**src/rtl/video_source_mux.sv**
```systemverilog
// Frame-synchronous pixel source select with colour-mode transform and optional multi-frame crossfade.
// Fixed 3-cycle latency from src_rgb/pix_valid to out_rgb/out_valid; no backpressure (pixel-clock streaming).
module video_source_mux #(
  parameter int NUM_SRC = 8,
  parameter int CW = 4,
  parameter int SEL_W = 3,
  parameter int FADE_LOG2 = 2,
  parameter logic [3*CW-1:0] BG_RGB = '1
) (
  input  logic                     clk,
  input  logic                     rst,
  input  logic [NUM_SRC*3*CW-1:0]  src_rgb,
  input  logic                     pix_valid,
  input  logic                     frame_start,
  input  logic [SEL_W-1:0]         req_sel,
  input  logic [2:0]               req_mode,
  input  logic                     fade_en,
  output logic [3*CW-1:0]          out_rgb,
  output logic                     out_valid,
  output logic [SEL_W-1:0]         active_sel,
  output logic                     switch_pending,
  output logic                     fading
);

  localparam int PW = 3 * CW;
  localparam int S = 1 << FADE_LOG2;
  localparam int KW = (FADE_LOG2 > 0) ? FADE_LOG2 : 1;
  localparam int FW = CW + FADE_LOG2 + 1;
  localparam logic [KW-1:0] K_LAST = KW'(S - 1);

  typedef enum logic {IDLE, FADE} state_t;

  state_t           state_q, state_d;
  logic [SEL_W-1:0] prev_sel, active_sel_d, prev_sel_d;
  logic [2:0]       active_mode, active_mode_d;
  logic [KW-1:0]    k_q, k_d;

  logic [PW-1:0]    new_sel_px, old_sel_px;
  logic [PW-1:0]    s1_new, s1_old, s2_new, s2_old, mix_px;
  logic [2:0]       s1_mode;
  logic             s1_fade, s2_fade, s1_vld, s2_vld;
  logic [KW-1:0]    s1_k, s2_k;

  function automatic logic [PW-1:0] apply_mode(input logic [2:0] mode, input logic [PW-1:0] px);
    logic [CW-1:0] r, g, b;
    logic [CW+1:0] sum;
    r = px[PW-1 -: CW];
    g = px[2*CW-1 -: CW];
    b = px[CW-1:0];
    sum = {2'b00, r} + {1'b0, g, 1'b0} + {2'b00, b};
    case (mode)
      3'd0:    apply_mode = px;
      3'd1:    apply_mode = {3{sum[CW+1:2]}};
      3'd2:    apply_mode = {b, g, r};
      3'd3:    apply_mode = ~px;
      default: apply_mode = BG_RGB;
    endcase
  endfunction

  // Weighted mix of one component; the result is the (old*(S-k) + new*k) >> FADE_LOG2 slice.
  function automatic logic [CW-1:0] blend(input logic [CW-1:0] o, input logic [CW-1:0] n,
                                          input logic [KW-1:0] k);
    logic [FW-1:0] wk, wo, acc;
    wk = FW'(k);
    wo = FW'(S) - wk;
    acc = FW'(o) * wo + FW'(n) * wk;
    blend = acc[FADE_LOG2 +: CW];
  endfunction

  always_ff @(posedge clk) begin
    if (rst) begin
      state_q     <= IDLE;
      active_sel  <= '0;
      prev_sel    <= '0;
      active_mode <= '0;
      k_q         <= '0;
    end else begin
      state_q     <= state_d;
      active_sel  <= active_sel_d;
      prev_sel    <= prev_sel_d;
      active_mode <= active_mode_d;
      k_q         <= k_d;
    end
  end

  always_comb begin
    state_d       = state_q;
    active_sel_d  = active_sel;
    prev_sel_d    = prev_sel;
    active_mode_d = active_mode;
    k_d           = k_q;
    if (frame_start) begin
      active_mode_d = req_mode;
      case (state_q)
        IDLE: begin
          if (req_sel != active_sel) begin
            active_sel_d = req_sel;
            if (fade_en && FADE_LOG2 > 0) begin
              prev_sel_d = active_sel;
              k_d        = KW'(1);
              state_d    = FADE;
            end
          end
        end
        FADE: begin
          // A new request mid-fade restarts the blend from the currently shown target.
          if (req_sel != active_sel) begin
            prev_sel_d   = active_sel;
            active_sel_d = req_sel;
            k_d          = KW'(1);
          end else if (k_q == K_LAST) begin
            state_d = IDLE;
            k_d     = '0;
          end else begin
            k_d = k_q + KW'(1);
          end
        end
        default: state_d = IDLE;
      endcase
    end
  end

  assign fading         = (state_q == FADE);
  assign switch_pending = (req_sel != active_sel) || (req_mode != active_mode);

  always_comb begin
    new_sel_px = BG_RGB;
    old_sel_px = BG_RGB;
    for (int i = 0; i < NUM_SRC; i++) begin
      if (active_sel == SEL_W'(i)) new_sel_px = src_rgb[i*PW +: PW];
      if (prev_sel == SEL_W'(i))   old_sel_px = src_rgb[i*PW +: PW];
    end
  end

  always_comb begin
    mix_px = s2_new;
    if (s2_fade) begin
      for (int c = 0; c < 3; c++) begin
        mix_px[c*CW +: CW] = blend(s2_old[c*CW +: CW], s2_new[c*CW +: CW], s2_k);
      end
    end
  end

  // Mode and fade weight travel with the pixel so a frame_start mid-pipeline never splits a pixel.
  always_ff @(posedge clk) begin
    if (rst) begin
      s1_new    <= '0;
      s1_old    <= '0;
      s1_mode   <= '0;
      s1_fade   <= 1'b0;
      s1_k      <= '0;
      s1_vld    <= 1'b0;
      s2_new    <= '0;
      s2_old    <= '0;
      s2_fade   <= 1'b0;
      s2_k      <= '0;
      s2_vld    <= 1'b0;
      out_rgb   <= '0;
      out_valid <= 1'b0;
    end else begin
      s1_new    <= new_sel_px;
      s1_old    <= old_sel_px;
      s1_mode   <= active_mode;
      s1_fade   <= (state_q == FADE);
      s1_k      <= k_q;
      s1_vld    <= pix_valid;
      s2_new    <= apply_mode(s1_mode, s1_new);
      s2_old    <= apply_mode(s1_mode, s1_old);
      s2_fade   <= s1_fade;
      s2_k      <= s1_k;
      s2_vld    <= s1_vld;
      out_rgb   <= s2_vld ? mix_px : '0;
      out_valid <= s2_vld;
    end
  end

endmodule

```
**config.mk**
```make
export PLATFORM = ihp-sg13g2
export DESIGN_NAME = video_source_mux
export DESIGN_NICKNAME = d
export VERILOG_FILES = /design/src/rtl/video_source_mux.sv
export SDC_FILE = /design/constraint.sdc
export NUM_CORES = 1
export LEC_CHECK = 0
export BUFFER_PORTS_ARGS = -buffer_cell sg13g2_buf_2
export CAP_MARGIN = 20
export CORE_AREA = 35 35 205 208
export CTS_BUF_LIST = sg13g2_buf_4
export CTS_CLUSTER_SIZE = 5
export DETAILED_ROUTE_END_ITERATION = 8
export DIE_AREA = 0 0 240 243
export PLACE_DENSITY_LB_ADDON = 0.08
export SLEW_MARGIN = 20
export SYNTH_ARGS = -nofsm -noshare
export SYNTH_HDL_FRONTEND = slang
export SYNTH_SLANG_ARGS = --single-unit
```
**constraint.sdc**
```tcl
create_clock -name clk -period 2.12 [get_ports clk]
set_clock_uncertainty 0.1 [all_clocks]
set_input_delay 0.424 -clock clk [delete_from_list [all_inputs] [get_ports clk]]
set_output_delay 0.424 -clock clk [all_outputs]
set_load 0.005 [all_outputs]
```
**ihp-sg13g2_excerpts/config.mk**
```make
# Some lines of ihp-sg13g2/config.mk
# The design's config.mk overrides what is set with ?=.
export DONT_USE_CELLS += \
sg13g2_lgcp_1 \
sg13g2_sighold \
sg13g2_slgcp_1 \
sg13g2_dfrbp_2
export CORE_MARGIN ?= 17.5
export PLACE_DENSITY ?= 0.65
export MIN_ROUTING_LAYER    ?= Metal2
export MAX_ROUTING_LAYER    ?= Metal5
```
**ihp-sg13g2_excerpts/tech.lef**
```lef
# Some lines of ihp-sg13g2/lef/sg13g2_tech.lef
LAYER Metal1
  TYPE ROUTING ;
  DIRECTION HORIZONTAL ;
  PITCH 0.42 ;
  WIDTH 0.16 ;
END Metal1
LAYER Metal2
  TYPE ROUTING ;
  DIRECTION VERTICAL ;
  PITCH 0.48 ;
  WIDTH 0.20 ;
END Metal2
LAYER Metal3
  TYPE ROUTING ;
  DIRECTION HORIZONTAL ;
  PITCH 0.42 ;
  WIDTH 0.20 ;
END Metal3
LAYER Metal4
  TYPE ROUTING ;
  DIRECTION VERTICAL ;
  PITCH 0.48 ;
  WIDTH 0.20 ;
END Metal4
LAYER Metal5
  TYPE ROUTING ;
  DIRECTION HORIZONTAL ;
  PITCH 0.42 ;
  WIDTH 0.20 ;
END Metal5
# Some lines of ihp-sg13g2/lef/sg13g2_stdcell.lef
SITE CoreSite
  CLASS CORE ;
  SIZE 0.48 BY 3.78 ;
END CoreSite
```
**ihp-sg13g2_excerpts/setRC.tcl**
```tcl
# Some lines of ihp-sg13g2/setRC.tcl
# Resistance in kohm and capacitance in pF, per um of wire. Final timing uses extracted values instead.
set_layer_rc -layer Metal2 -resistance 2.53519E-03 -capacitance 1.69121E-04
set_layer_rc -layer Metal3 -resistance 1.54329E-03 -capacitance 1.82832E-04
set_layer_rc -layer Metal4 -resistance 6.31424E-04 -capacitance 1.66454E-04
set_layer_rc -layer Metal5 -resistance 6.84051E-04 -capacitance 8.57431E-05
set_wire_rc -signal -resistance 2.07259E-03 -capacitance 1.73072E-04
set_wire_rc -clock -resistance 2.48603E-03 -capacitance 1.44812E-04
```
**ihp-sg13g2_excerpts/cells.lib**
```liberty
/* Excerpt of the cell library that the flow read, with its values unchanged. Cells: for some kinds
   of gate, the type with the most total area after synthesis of run 1. Some cells of the worst
   setup path after layout of run 1 are included. Some of that path's arcs have their delay table,
   with only the index points near the path's slews and loads. Further tables are examples, with
   their first few index points only. Everything else is left out. */
/* ihp-sg13g2/lib/sg13g2_stdcell_typ_1p20V_25C.lib */
library (sg13g2_stdcell_typ_1p20V_25C) {
  delay_model : table_lookup;
  capacitive_load_unit (1,pf);
  leakage_power_unit : "1pW";
  time_unit : "1ns";
  voltage_unit : "1V";
  nom_temperature : 25;
  nom_voltage : 1.2;
  operating_conditions (sg13g2_stdcell_typ_1p20V_25C) {
    process : 1;
    temperature : 25;
    voltage : 1.2;
  }
  power_lut_template (POWER_7x7ds1) {
    variable_1 : input_transition_time;
    variable_2 : total_output_net_capacitance;
  }
  lu_table_template (TIMING_DELAY_7x7ds1) {
    variable_1 : input_net_transition;
    variable_2 : total_output_net_capacitance;
  }
  power_lut_template (passive_POWER_7x1ds1) {
    variable_1 : input_transition_time;
  }
  cell (sg13g2_a21oi_1) {
    area : 9.072;
    cell_leakage_power : 114.477;
    pin (Y) {
      direction : "output";
      function : "!((A1*A2)+B1)";
      internal_power () {
        related_pin : "B1";
        rise_power (POWER_7x7ds1) {
          index_1 ("0.0186, 0.0966");
          index_2 ("0.001, 0.0234, 0.039");
          values ( \
            "0.00220478, 0.00264468, 0.0026041", \
            "0.00214634, 0.00240001, 0.00244723" \
          );
        }
      }
    }
    pin (A1) {
      direction : "input";
      capacitance : 0.00301392;
    }
    pin (A2) {
      direction : "input";
      capacitance : 0.00304949;
    }
    pin (B1) {
      direction : "input";
      capacitance : 0.00287829;
    }
  }
  cell (sg13g2_and3_1) {
    area : 12.7008;
    pin (X) {
      direction : "output";
      function : "(A*B*C)";
      timing () {
        related_pin : "B";
        timing_sense : positive_unate;
        timing_type : combinational;
        cell_rise (TIMING_DELAY_7x7ds1) {
          index_1 ("0.0966, 0.174");
          index_2 ("0.001, 0.0234, 0.039, 0.0648");
          values ( \
            "0.129781, 0.205969, 0.250111, 0.321909", \
            "0.152556, 0.230409, 0.27465, 0.346648" \
          );
        }
      }
    }
    pin (A) {
      direction : "input";
      capacitance : 0.00253572;
    }
    pin (B) {
      direction : "input";
      capacitance : 0.00251441;
    }
    pin (C) {
      direction : "input";
      capacitance : 0.00252248;
    }
  }
  cell (sg13g2_buf_1) {
    area : 7.2576;
    cell_leakage_power : 110.317;
    pin (X) {
      direction : "output";
      function : "A";
    }
    pin (A) {
      direction : "input";
      capacitance : 0.00226339;
    }
  }
  cell (sg13g2_buf_2) {
    area : 9.072;
    pin (X) {
      direction : "output";
      function : "A";
      timing () {
        related_pin : "A";
        timing_sense : positive_unate;
        timing_type : combinational;
        cell_fall (TIMING_DELAY_7x7ds1) {
          index_1 ("0.0186, 0.0966");
          index_2 ("0.001, 0.0468, 0.078");
          values ( \
            "0.0610477, 0.122568, 0.157706", \
            "0.0973287, 0.160149, 0.195372" \
          );
        }
      }
    }
    pin (A) {
      direction : "input";
      capacitance : 0.00261926;
    }
  }
  cell (sg13g2_dfrbpq_1) {
    area : 48.9888;
    cell_leakage_power : 510.516;
    pin (Q) {
      direction : "output";
      function : "IQ";
      timing () {
        related_pin : "CLK";
        timing_sense : non_unate;
        timing_type : rising_edge;
        cell_rise (TIMING_DELAY_7x7ds1) {
          index_1 ("0.0186, 0.0966");
          index_2 ("0.0234, 0.039");
          values ( \
            "0.221556, 0.264872", \
            "0.259702, 0.303134" \
          );
        }
      }
    }
    pin (CLK) {
      direction : "input";
      capacitance : 0.00276968;
      internal_power () {
        rise_power (passive_POWER_7x1ds1) {
          index_1 ("0.0186, 0.0966, 0.174");
          values ( \
            "0.0110468, 0.0106605, 0.0106869" \
          );
        }
      }
    }
    pin (D) {
      direction : "input";
      capacitance : 0.00141962;
    }
    pin (RESET_B) {
      direction : "input";
      capacitance : 0.00508666;
    }
    ff (IQ,IQN) {
      clear : "RESET_B'";
      clocked_on : "CLK";
      next_state : "D";
    }
  }
  cell (sg13g2_nand4_1) {
    area : 10.8864;
    pin (Y) {
      direction : "output";
      function : "!(A*B*C*D)";
      timing () {
        related_pin : "A";
        timing_sense : negative_unate;
        timing_type : combinational;
        cell_fall (TIMING_DELAY_7x7ds1) {
          index_1 ("0.0966, 0.174");
          index_2 ("0.001, 0.0234");
          values ( \
            "0.0832838, 0.269501", \
            "0.101703, 0.302745" \
          );
        }
      }
    }
    pin (A) {
      direction : "input";
      capacitance : 0.00287103;
    }
    pin (B) {
      direction : "input";
      capacitance : 0.00301034;
    }
    pin (C) {
      direction : "input";
      capacitance : 0.00302907;
    }
    pin (D) {
      direction : "input";
      capacitance : 0.00299934;
    }
  }
  cell (sg13g2_nor2_1) {
    area : 7.2576;
    cell_leakage_power : 82.9235;
    pin (Y) {
      direction : "output";
      function : "!(A+B)";
    }
    pin (A) {
      direction : "input";
      capacitance : 0.00304068;
    }
    pin (B) {
      direction : "input";
      capacitance : 0.00291906;
    }
  }
  cell (sg13g2_o21ai_1) {
    area : 9.072;
    cell_leakage_power : 126.64;
    pin (Y) {
      direction : "output";
      function : "!((A1+A2)*B1)";
    }
    pin (A1) {
      direction : "input";
      capacitance : 0.00337155;
    }
    pin (A2) {
      direction : "input";
      capacitance : 0.0033406;
    }
    pin (B1) {
      direction : "input";
      capacitance : 0.00320963;
    }
  }
}
```
# Cells and area after synthesis of run 1, for the excerpt's cell types
[synth_cell_usage] cell_type="dfrbpq_1" n=84 area_um2=4115.1
[synth_cell_usage] cell_type="a21oi_1" n=120 area_um2=1088.6
[synth_cell_usage] cell_type="o21ai_1" n=110 area_um2=997.9
[synth_cell_usage] cell_type="nor2_1" n=88 area_um2=638.7
[synth_cell_usage] cell_type="buf_1" n=87 area_um2=631.4
[synth_cell_usage] cell_type="and3_1" n=13 area_um2=165.1
[synth_cell_usage] cell_type="buf_2" n=16 area_um2=145.2
[synth_cell_usage] cell_type="nand4_1" n=11 area_um2=119.8
[synth_cell_usage] cell_type="types not in the excerpt (24)" n=502 area_um2=5663.0
[synth_cell_usage] cell_type="total" n=1031 area_um2=13564.7

# Cell delays on the worst setup path of the routed design of run 1
# Loads are pin plus wire capacitance. Wire resistance can move a delay away from a plain table lookup.
[layout_launch] path_type="reg-to-output" launch_clk_at_ns=0.2966
[layout_arcs] cell_type="dfrbpq_1" pins="CLK to Q" edges="rise to rise" wire_delay_in_ns=0.0000 input_slew_ns=0.0459 load_pF=0.0346 cell_delay_ns=0.2658
[layout_arcs] cell_type="buf_1" pins="A to X" edges="rise to rise" wire_delay_in_ns=0.0007 input_slew_ns=0.1457 load_pF=0.0331 cell_delay_ns=0.1897
[layout_arcs] cell_type="xnor2_1" pins="A to Y" edges="rise to rise" wire_delay_in_ns=0.0004 input_slew_ns=0.1408 load_pF=0.0084 cell_delay_ns=0.1389
[layout_arcs] cell_type="and3_1" pins="B to X" edges="rise to rise" wire_delay_in_ns=0.0001 input_slew_ns=0.1045 load_pF=0.0349 cell_delay_ns=0.2408
[layout_arcs] cell_type="nand4_1" pins="A to Y" edges="rise to fall" wire_delay_in_ns=0.0001 input_slew_ns=0.1516 load_pF=0.0036 cell_delay_ns=0.1189
[layout_arcs] cell_type="buf_2" pins="A to X" edges="fall to fall" wire_delay_in_ns=0.0000 input_slew_ns=0.0956 load_pF=0.0106 cell_delay_ns=0.1099
[layout_capture] t_arrival_ns=1.3621 required_time_ns=1.5960 slack_ns=0.2339

==> results of run 1 <==
[worst reg2reg max path: cells and delay by family, from the launching register on]
family / cells / stage delay, ns
buffers and inverters: 3 / 0.53
AND/OR/NAND/NOR: 4 / 0.43
AO/OA/AOI/OAI: 4 / 0.38
flip-flops: 1 / 0.27
[cell families after synthesis]
kind of cell              Yosys count  share of synthesized area
AOI/OAI and AO/OA                 311                      0.226
muxes                              45                     0.0808
buffers and inverters             147                     0.0817
other                               1                   0.000535
and+or+nand+nor                   398                      0.259
DFF                                84                      0.303
xor gates and xnor gates           45                     0.0482
[report_power, final]
part           switching (mW)  internal [mW]  total, mW
clock network           0.385          0.310      0.696
registers              0.0848           2.25       2.33
logic                   0.387          0.341      0.728
[placed cells by master, fill, tap and decap left out, types with 3 or more instances in the layout]
cell and n:
buf_2 130, nor3_1 24, a22oi_1 42, buf_1 84, o21ai_1 110, nor2_1 88
or3_1 9, nand3_1 28, a221oi_1 17, buf_4 17, and4_1 3, xor2_1 12
tiehi 84, dfrbpq_1 84, mux4_1 14, mux2_1 31, nand4_1 11, nand2b_1 58
inv_1 47, nand2_1 57, nor2b_1 43, and2_1 23, nand3b_1 12, nor4_1 4
and3_1 13, xnor2_1 33, a21oi_1 120, or2_1 25, a21o_1 21
[final cells by class]
class | count | area (µm²)
sequential | 84 | 4120
timing repair buffer | 214 | 1790
clock inverter | 12 | 65.3
clock buffer | 17 | 247
multi-input combinational | 799 | 8340
inverter | 36 | 198
fill | 1755 | 13500
tie | 84 | 610
[sequential cells by signal, indices dropped and copies added (netlist names), 2 cells and up]
signal / cells
active_mode: 3
active_sel: 3
k_q: 2
out_rgb: 12
prev_sel: 3
s1_k: 2
s1_mode: 3
s1_new: 12
s1_old: 12
s2_k: 2
s2_new: 12
s2_old: 12
[metrics by stage]
stage                     setup slack [ns]  total power [mW]  std cells  hold WS (ns)   util
after detailed placement             0.344              3.08       1217         0.150  0.521
final                                0.234              3.76       1246         0.162  0.531
after CTS                            0.197              3.78       1246         0.146  0.531
after global routing                0.0741              3.94       1246         0.128  0.531
after global placement               0.382              3.08       1217         0.149  0.521
after floorplan                      0.605              2.88       1114         0.146      -
[cells in the mapped netlist, types with 2 or more instances]
| cell | n |
|---|---|
| a21oi_1 | 120 |
| o21ai_1 | 110 |
| nor2_1 | 88 |
| buf_1 | 87 |
| dfrbpq_1 | 84 |
| nand2b_1 | 58 |
| nand2_1 | 57 |
| nor2b_1 | 43 |
| a22oi_1 | 42 |
| inv_1 | 35 |
| xnor2_1 | 33 |
| mux2_1 | 31 |
| nand3_1 | 28 |
| or2_1 | 25 |
| nor3_1 | 24 |
| and2_1 | 23 |
| a21o_1 | 21 |
| a221oi_1 | 17 |
| buf_2 | 16 |
| mux4_1 | 14 |
| and3_1 | 13 |
| nand3b_1 | 12 |
| xor2_1 | 12 |
| nand4_1 | 11 |
| or3_1 | 9 |
| buf_4 | 6 |
| nor4_1 | 4 |
| and4_1 | 3 |
| buf_8 | 2 |
[final timing paths]
check	endpoint	slack, ns	cells after the start
worst max-delay path	switch_pending	0.23	5
worst min-delay path	s2_vld	0.16	1
worst max register to register	out_rgb[10]	0.29	11
worst min register to register	s2_vld	0.16	1
[metal layers]
layer / share of wire / vias up / GRT usage
Metal5: 0 / - / 0
Metal4: 0.038 / 0 / 0
Metal3: 0.46 / 198 / 0.124
Metal2: 0.50 / 3409 / 0.179
Metal1: - / 3979 / -
==> impl_results.md, run 1 <==
- Final hold vios: 0
- IO Port Bufs: 124
- Die Height: approximately 240 µm
- Reg-to-Reg Start: s2_k[0]
- Unique masters post-synth: 32
- Mapped Cells: between 1,000 and 1,500
- Max Slew Vio Count: 0
- Delay-heaviest family, CP: simple AND/OR/NAND/NOR gates
- Tot GR Track Use: 0.0743
- Die area: a little under 0.06 mm²
- WL per Instance: between 20 and 30 µm
- Critical path data arrival time: about 1.4 ns
- WS Path Type: reg2out
- Setup violators final: 0
- Static leakage: approximately 900 nW
- Initial Util: 0.469
- Register area share after synthesis: 0.303
- Initial antenna violation count: 0
- Worst VDD drop: between 4 and 5 mV
- Area after DPL: between 0.015 and 0.02 mm²
- Critical path's largest stage delay: around 0.27 ns
- Worst-path clk slew: roughly 0.05 ns
- Register bit total from synthesis: 84
- Pwr per Cell Area: approximately 240 mW/mm²
- DRC viols: 0
- Area leader, netlist: dfrbpq_1
- CORE AREA: 0.0289 mm²
- Yosys warnings: 1
- Vias in the first global route: approximately 7,700
- Critical path launch point type: flip-flop
- Well Taps: 0
- I/O pins: 125
- Worst relative slew slack: 0.843
- Overflow left after global routing: 0
- RSZ-0062 raised after global routing: no
- CP bufs+invs: 2
- Failing checks: fanout limit
- Crit. End Element: output port
- Metal2 wire length: between 15,000 and 20,000 µm
- Pin count of the biggest net entering global routing: 17
- Worst slew pin tran: about 0.4 ns
- Ant diodes: 0
- Layout cell share with drive strength beyond 1: 0.120
- Fmax: between 500 and 600 MHz
- Mapped cell area: between 0.01 and 0.015 mm²
- Starting DRT DRC Count: 460
- Net total in the final layout: roughly 1,300
- Final Cell Area: approximately 0.015 mm²
- CP Cell Sequence: buf_1, xnor2_1, and3_1, nand4_1, buf_2
- Max clock buf depth: 2
- H-tree depth: 4
- Via Count: roughly 7,600
- Metal3 WL post-DR: around 15,000 µm
- # rows: 45
- Clk sinks: 84
- Post-DP HPWL: ~27,000 µm
- Top cell type's share of synthesized area: 0.303
- Final GP Congestion: about 0.55
- Hold Path Origin: s1_vld
- CP max-delay cell: dfrbpq_1
- DRT Wirelength: about 33,000 µm
- Metal4 routed WL: 1240 µm
- Minimum clock period: roughly 1.9 ns
- Root buffer cell: buf_4
- Setup TNS: 0 ns
- Max-fanout violation count: 1
- Crit. Startpoint: active_sel[0]
- Synth area leaders: dfrbpq_1 (30%), a21oi_1 (8.0%), o21ai_1 (7.4%)
- # Max-Cap Violations: 0
- Crit-path max FO: 7
- Critical path required time: roughly 1.6 ns
- Syn Area/Cell: approximately 13 µm²
- Drt pass-1 iters: 4
- Post-route ant nets: 0
- # Post-CTS Setup Buffers: 0
- Synth Flop Type: dfrbpq_1
- Skew-Pair Late Insertion Delay: 0.30 ns
- First-pass GRT wire length: 50,800 µm
- Via density: between 6 and 7
- # hold bufs at CTS: 0
- Die X: roughly 240 µm
- Post_cts resized: 0
- Crit share post-route: 0.890
- Layout area overhead: 13.2%
- Type of the worst min-delay path: reg2reg
- Outcome: finished, violations left
- CTS Buf Count: 17
- CTS tree: built
Power figures use the tool's default switching activity.
==> run 2, diff against run 1 <==
- CELL_PAD_IN_SITES_DETAIL_PLACEMENT: unset -> 0
- CELL_PAD_IN_SITES_GLOBAL_PLACEMENT: unset -> 1
- CORE_AREA: 35 35 205 208 -> 35 35 208 211
- DIE_AREA: 0 0 240 243 -> 0 0 243 246
- HOLD_SLACK_MARGIN: unset -> 0.02
==> run 2 against run 1 <==
The run still ends with fanout limit unresolved. Largest power group unchanged. Die area rose by 2.5%. Worst setup slack improved by 0.10 ns. Total power rose by 0.44%.
==> impl_results.md, run 2 (same netlist as run 1, synthesis figures left out) <==
- Fmax: 561 MHz (was 530 MHz)
- # Max-Cap Violations: 0 (unchanged)
- Post-route ant nets: 0 (unchanged)
- # Post-CTS Setup Buffers: 0 (unchanged)
- Vias in the first global route: 7,709 (was 7,687)
- Area of the multi-input gates: 0.00834 mm² (unchanged)
- Net total in the final layout: 1,349 (was 1,343)
- Critical path data arrival time: 1.87 ns (was 1.36 ns)
- Via density: 6.02 (was 6.09)
- WL per Instance: 27.2 µm (was 26.3 µm)
- Setup TNS: 0 ns (unchanged)
- Commonest non-fill, non-tap cells in the layout: buf_2 (128), a21oi_1 (120), o21ai_1 (110), buf_1 (92), nor2_1 (88) (was buf_2 (130), a21oi_1 (120), o21ai_1 (110), nor2_1 (88))
- Overflow left after global routing: 0 (unchanged)
- Crit-path max FO: 8 (was 7)
- Commonest non-fill, non-tap cell in the layout: buf_2 (unchanged)
- Layout cell share with drive strength beyond 1: 0.117 (was 0.120)
- Die Height: 246 µm (was 243 µm)
- Pwr per Cell Area: 245 mW/mm² (about the same)
- Tot GR Track Use: 0.0744 (was 0.0743)
- Post_cts resized: 0 (unchanged)
- CTS tree: built (unchanged)
- Layout area overhead: 13.5% (was 13.2%)
- Pin count of the biggest net entering global routing: 17 (unchanged)
- RSZ-0062 raised after global routing: no (unchanged)
- Max Slew Vio Count: 0 (unchanged)
- First-pass GRT wire length: 51,700 µm (was 50,800 µm)
- Post-DP HPWL: 28,500 µm (was 27,300 µm)
- CORE AREA: 0.0294 mm² (was 0.0289 mm²)
- DRT Wirelength: 34,000 µm (was 32,800 µm)
- Ant diodes: 0 (unchanged)
- Type of the worst min-delay path: reg2reg (unchanged)
- Initial antenna violation count: 0 (unchanged)
- Reg area: 0.00412 mm² (unchanged)
- Clk sinks: 84 (unchanged)
- CP max-delay cell: dfrbpq_1 (unchanged)
- Post-route insts no fill: 1,252 (was 1,246)
- CTS Buf Count: 17 (unchanged)
- WS Path Type: reg2reg (was reg2out)
- # placed instances: 1,223 (was 1,217)
- Skew-Pair Late Insertion Delay: 0.30 ns (about the same)
- I/O pins: 125 (unchanged)
- Crit. End Element: flip-flop (was output port)
- Critical path launch point type: flip-flop (unchanged)
- Outcome: finished, violations left (unchanged)
- Initial Util: 0.462 (was 0.469)
- Worst relative slew slack: 0.834 (was 0.843)
- DRC viols: 0 (unchanged)
- Max-fanout violation count: 1 (unchanged)
- H-tree depth: 4 (unchanged)
- Starting DRT DRC Count: 374 (was 460)
- CP Cell Sequence: buf_1, buf_1, inv_1, o21ai_1, a22oi_1, xor2_1, o21ai_1, a21o_1, and3_1, nor3_1 (was buf_1, xnor2_1, and3_1, nand4_1, buf_2)
- Setup violators final: 0 (unchanged)
- Critical path required time: 2.20 ns (was 1.60 ns)
- Minimum clock period: 1.78 ns (was 1.89 ns)
- Worst-path clk slew: 0.05 ns (about the same)
- Via Count: 7,536 (was 7,586)
- Final total power: 3.77 mW (was 3.76 mW)
- Drt pass-1 iters: 4 (unchanged)
- Die X: 243 µm (was 240 µm)
- Failing checks: fanout limit (unchanged)
- IO Port Bufs: 124 (unchanged)
- Max clock buf depth: 2 (unchanged)
- Die area: 0.0598 mm² (was 0.0583 mm²)
- Fillers: 1,830 (was 1,755)
- # rows: 45 (unchanged)
- Crit share post-route: 0.841 (was 0.890)
- Final GP Congestion: 0.535 (was 0.550)
- Worst slew pin tran: 0.417 ns (was 0.393 ns)
- Static leakage: 915 nW (was 895 nW)
- Well Taps: 0 (unchanged)
- Root buffer cell: buf_4 (unchanged)
- Final hold vios: 0 (unchanged)
- # hold bufs at CTS: 0 (unchanged)
- Critical path's largest stage delay: 0.22 ns (was 0.27 ns)
- Worst VDD drop: 3.93 mV (was 4.77 mV)
[run 2: changes by cell type in the layout (fill, tap and decap cells not counted)]
cell   change
buf_2      -2
buf_1      +8
[run 2: power by group]
group | internal, mW | switching (mW)
clock | 0.310 | 0.387
sequential | 2.25 | 0.0864
combinational | 0.344 | 0.397
[run 2: path summary, 6_finish.rpt]
kind | from | to | slack [ns] | cells past startpoint
setup / recovery | s2_k[0] | out_rgb[2] | 0.34 | 10
hold / removal | s1_fade | s2_fade | 0.16 | 1
setup reg to reg | s2_k[0] | out_rgb[2] | 0.34 | 10
hold reg to reg | s1_fade | s2_fade | 0.16 | 1
[run 2: per-stage QoR]
stage	setup slack, ns	cell area, µm²	utilization	hold slack, ns
after floorplan	0.605	14200	-	0.146
after global placement	0.399	15100	0.513	0.149
final	0.337	15400	0.524	0.163
after detailed placement	0.356	15100	0.513	0.155
after CTS	0.345	15400	0.524	0.143
after global routing	0.168	15400	0.524	0.125
[run 2: cell type report]
| class | instances | area share |
|---|---|---|
| tie cells | 84 | 0.0396 |
| clock buffers | 17 | 0.0160 |
| flip-flops and latches | 84 | 0.267 |
| repair buffers | 220 | 0.119 |
| inverters | 36 | 0.0128 |
| clock inverters | 12 | 0.00424 |
| multi-input cells | 799 | 0.541 |
[run 2: critical path: cells and delay by family (launching register included)]
| family | cells | cell delay [ns] |
|---|---|---|
| AOI/OAI and AO/OA | 4 | 0.56 |
| buffers and inverters | 3 | 0.48 |
| DFF | 1 | 0.22 |
| and+or+nand+nor | 2 | 0.16 |
| xor gates and xnor gates | 1 | 0.14 |
[run 2: per-layer routing]
metal	up-vias	track usage	part of all wire	wire length, µm
Metal1	3986	-	-	-
Metal2	3384	0.176	0.51	17400
Metal3	161	0.125	0.46	15600
Metal4	5	0.000993	0.030	1020
Metal5	-	0	0.00076	26
==> run 3, diff against run 2 <==
- clock period: 2.12 -> 1.8 ns (I/O delays scaled with it)
==> run 3 against run 2 <==
The flow still finishes with violations (fanout limit). Clock power grew 16%. Combinational power is 21% higher. First-iteration DRC count shrank 2.4%. Sequential power is 18% higher. Global-route usage increased by 0.11 points. Die area unchanged. Sequential cell count is the same. Highest routed layer unchanged. Utilization up 0.90 points.
==> impl_results.md, run 3 (same netlist as run 1, synthesis figures left out) <==
- Outcome: finished, violations left (unchanged)
- Failing checks: fanout limit (unchanged)
- Fin util: 0.533 (was 0.524)
- Pin count of the biggest net entering global routing: 17 (unchanged)
- Via density: 6.06 (was 6.02)
- H-tree depth: 4 (unchanged)
- Tot GR Track Use: 0.0755 (was 0.0744)
- Commonest non-fill, non-tap cell in the layout: buf_2 (unchanged)
- Overflow left after global routing: 0 (unchanged)
- Post-route insts no fill: 1,278 (was 1,252)
- Crit-path max FO: 8 (unchanged)
- Critical path data arrival time: 1.76 ns (was 1.87 ns)
- Clk sinks: 84 (unchanged)
- Worst slew pin tran: 0.284 ns (was 0.417 ns)
- WS Path Type: reg2reg (unchanged)
- CP Cell Sequence: buf_1, buf_2, nand3b_1, mux2_1, o21ai_1, xor2_1, a21o_1, a22oi_1, or3_1, nand3_1 (was buf_1, buf_1, inv_1, o21ai_1, a22oi_1, xor2_1, o21ai_1, a21o_1, and3_1, nor3_1)
- Minimum clock period: 1.68 ns (was 1.78 ns)
- Max clock buf depth: 2 (unchanged)
- Delay-heaviest family, CP: compound AO/OA/AOI/OAI gates (unchanged)
- Root buffer cell: buf_4 (unchanged)
- CP Depth: 10 (unchanged)
- Die Height: 246 µm (unchanged)
- Max Slew Vio Count: 0 (unchanged)
- DRT Wirelength: 34,200 µm (was 34,000 µm)
- Worst Reg-to-Reg Cells: 10 (unchanged)
- Net total in the final layout: 1,375 (was 1,349)
- Type of the worst min-delay path: in2reg (was reg2reg)
- Final GP Congestion: 0.534 (was 0.535)
- I/O pins: 125 (unchanged)
- Post-DP HPWL: 28,600 µm (was 28,500 µm)
- Via Count: 7,740 (was 7,536)
- Die area: 0.0598 mm² (unchanged)
- IO Port Bufs: 124 (unchanged)
- CTS Buf Count: 17 (unchanged)
- Area of the multi-input gates: 0.00834 mm² (about the same)
- Worst VDD drop: 4.34 mV (was 3.93 mV)
- Die X: 243 µm (unchanged)
- Ant diodes: 0 (unchanged)
- First-pass GRT wire length: 52,800 µm (was 51,700 µm)
- Max-fanout violation count: 1 (unchanged)
- # Max-Cap Violations: 0 (unchanged)
- CP bufs+invs: 2 (was 3)
- Well Taps: 0 (unchanged)
- Final hold vios: 0 (unchanged)
- # hold bufs at CTS: 0 (unchanged)
- Final total power: 4.46 mW (was 3.77 mW)
- Critical path's largest stage delay: 0.24 ns (was 0.22 ns)
- # placed instances: 1,241 (was 1,223)
- Fillers: 1,765 (was 1,830)
- Initial Util: 0.462 (unchanged)
- Worst relative slew slack: 0.887 (was 0.834)
- Fmax: 595 MHz (was 561 MHz)
- Static leakage: 914 nW (was 915 nW)
- Vias in the first global route: 7,933 (was 7,709)
- Setup violators final: 0 (unchanged)
- Hold depth: 2 (was 1)
- RSZ-0062 raised after global routing: no (unchanged)
- Crit share post-route: 0.934 (was 0.841)
- Pwr per Cell Area: 285 mW/mm² (was 245 mW/mm²)
- Starting DRT DRC Count: 365 (was 374)
- DRC viols: 0 (unchanged)
- CP max-delay cell: dfrbpq_2 (was dfrbpq_1)
- Critical path required time: 1.88 ns (was 2.20 ns)
- WL per Instance: 26.8 µm (was 27.2 µm)
- Layout area overhead: 15.5% (was 13.5%)
- Setup TNS: 0 ns (unchanged)
- # rows: 45 (unchanged)
- Commonest non-fill, non-tap cells in the layout: buf_2 (138), a21oi_1 (119), o21ai_1 (110), buf_1 (105), nor2_1 (88) (was buf_2 (128), a21oi_1 (120), o21ai_1 (110), buf_1 (92), nor2_1 (88))
- Critical path launch point type: flip-flop (unchanged)
- Skew-Pair Late Insertion Delay: 0.30 ns (about the same)
- Post-route ant nets: 0 (unchanged)
- Hold Slack: 0.110 ns (was 0.163 ns)
- Drt pass-1 iters: 6 (was 4)
- CTS tree: built (unchanged)
- Layout cell share with drive strength beyond 1: 0.128 (was 0.117)
- Initial antenna violation count: 0 (unchanged)
- Reg area: 0.00412 mm² (about the same)
- Crit. End Element: flip-flop (unchanged)
- CORE AREA: 0.0294 mm² (unchanged)
- Worst-path clk slew: 0.05 ns (about the same)
[run 3: changes by cell type in the layout (fill, tap and decap cells not counted)]
cell | previous run | this run
inv_2 | 1 | 2
buf_2 | 128 | 138
buf_1 | 92 | 105
a21oi_1 | 120 | 119
buf_8 | 0 | 3
a21oi_2 | 1 | 2
dfrbpq_1 | 84 | 83
dfrbpq_2 | 0 | 1
inv_1 | 47 | 46
[run 3: final timing paths]
kind,start,to,slack (ns)
setup / recovery,s2_k[0],out_rgb[10],0.12
hold / removal,pix_valid,s1_vld,0.11
setup reg to reg,s2_k[0],out_rgb[10],0.12
hold reg to reg,s1_fade,s2_fade,0.15
[run 3: area by class of cell]
class,count,share of cell area
clock buffer,17,0.0158
clock inverter,12,0.00417
inverter,36,0.0127
multi-input combinational,799,0.532
sequential,84,0.263
tie,84,0.0389
timing repair buffer,246,0.133
[run 3: per-layer routing]
metal | wire length [µm] | GRT usage | share of wire | vias to the layer above
Metal3 | 15700 | 0.128 | 0.46 | 173
Metal5 | 32 | 0 | 0.00094 | -
Metal4 | 1010 | 0.00269 | 0.029 | 2
Metal1 | - | - | - | 4039
Metal2 | 17500 | 0.176 | 0.51 | 3526
[run 3: timing repair]
action                     in CTS  in global routing
setup buffers                   0                  8
setup endpoints to repair       0                 11
resized for setup               0                  5
[run 3: metrics by stage]
step | setup WS, ns | area [µm²]
global placement | 0.0986 | 15300
CTS | 0.0174 | 15600
detailed placement | 0.0435 | 15300
finish | 0.119 | 15700
global route | 0.00286 | 15700
floorplan | 0.285 | 14200
[run 3: power breakdown]
group | internal, mW | switching, mW
logic | 0.421 | 0.474
clock network | 0.365 | 0.445
registers | 2.65 | 0.103
total | 3.43 | 1.02
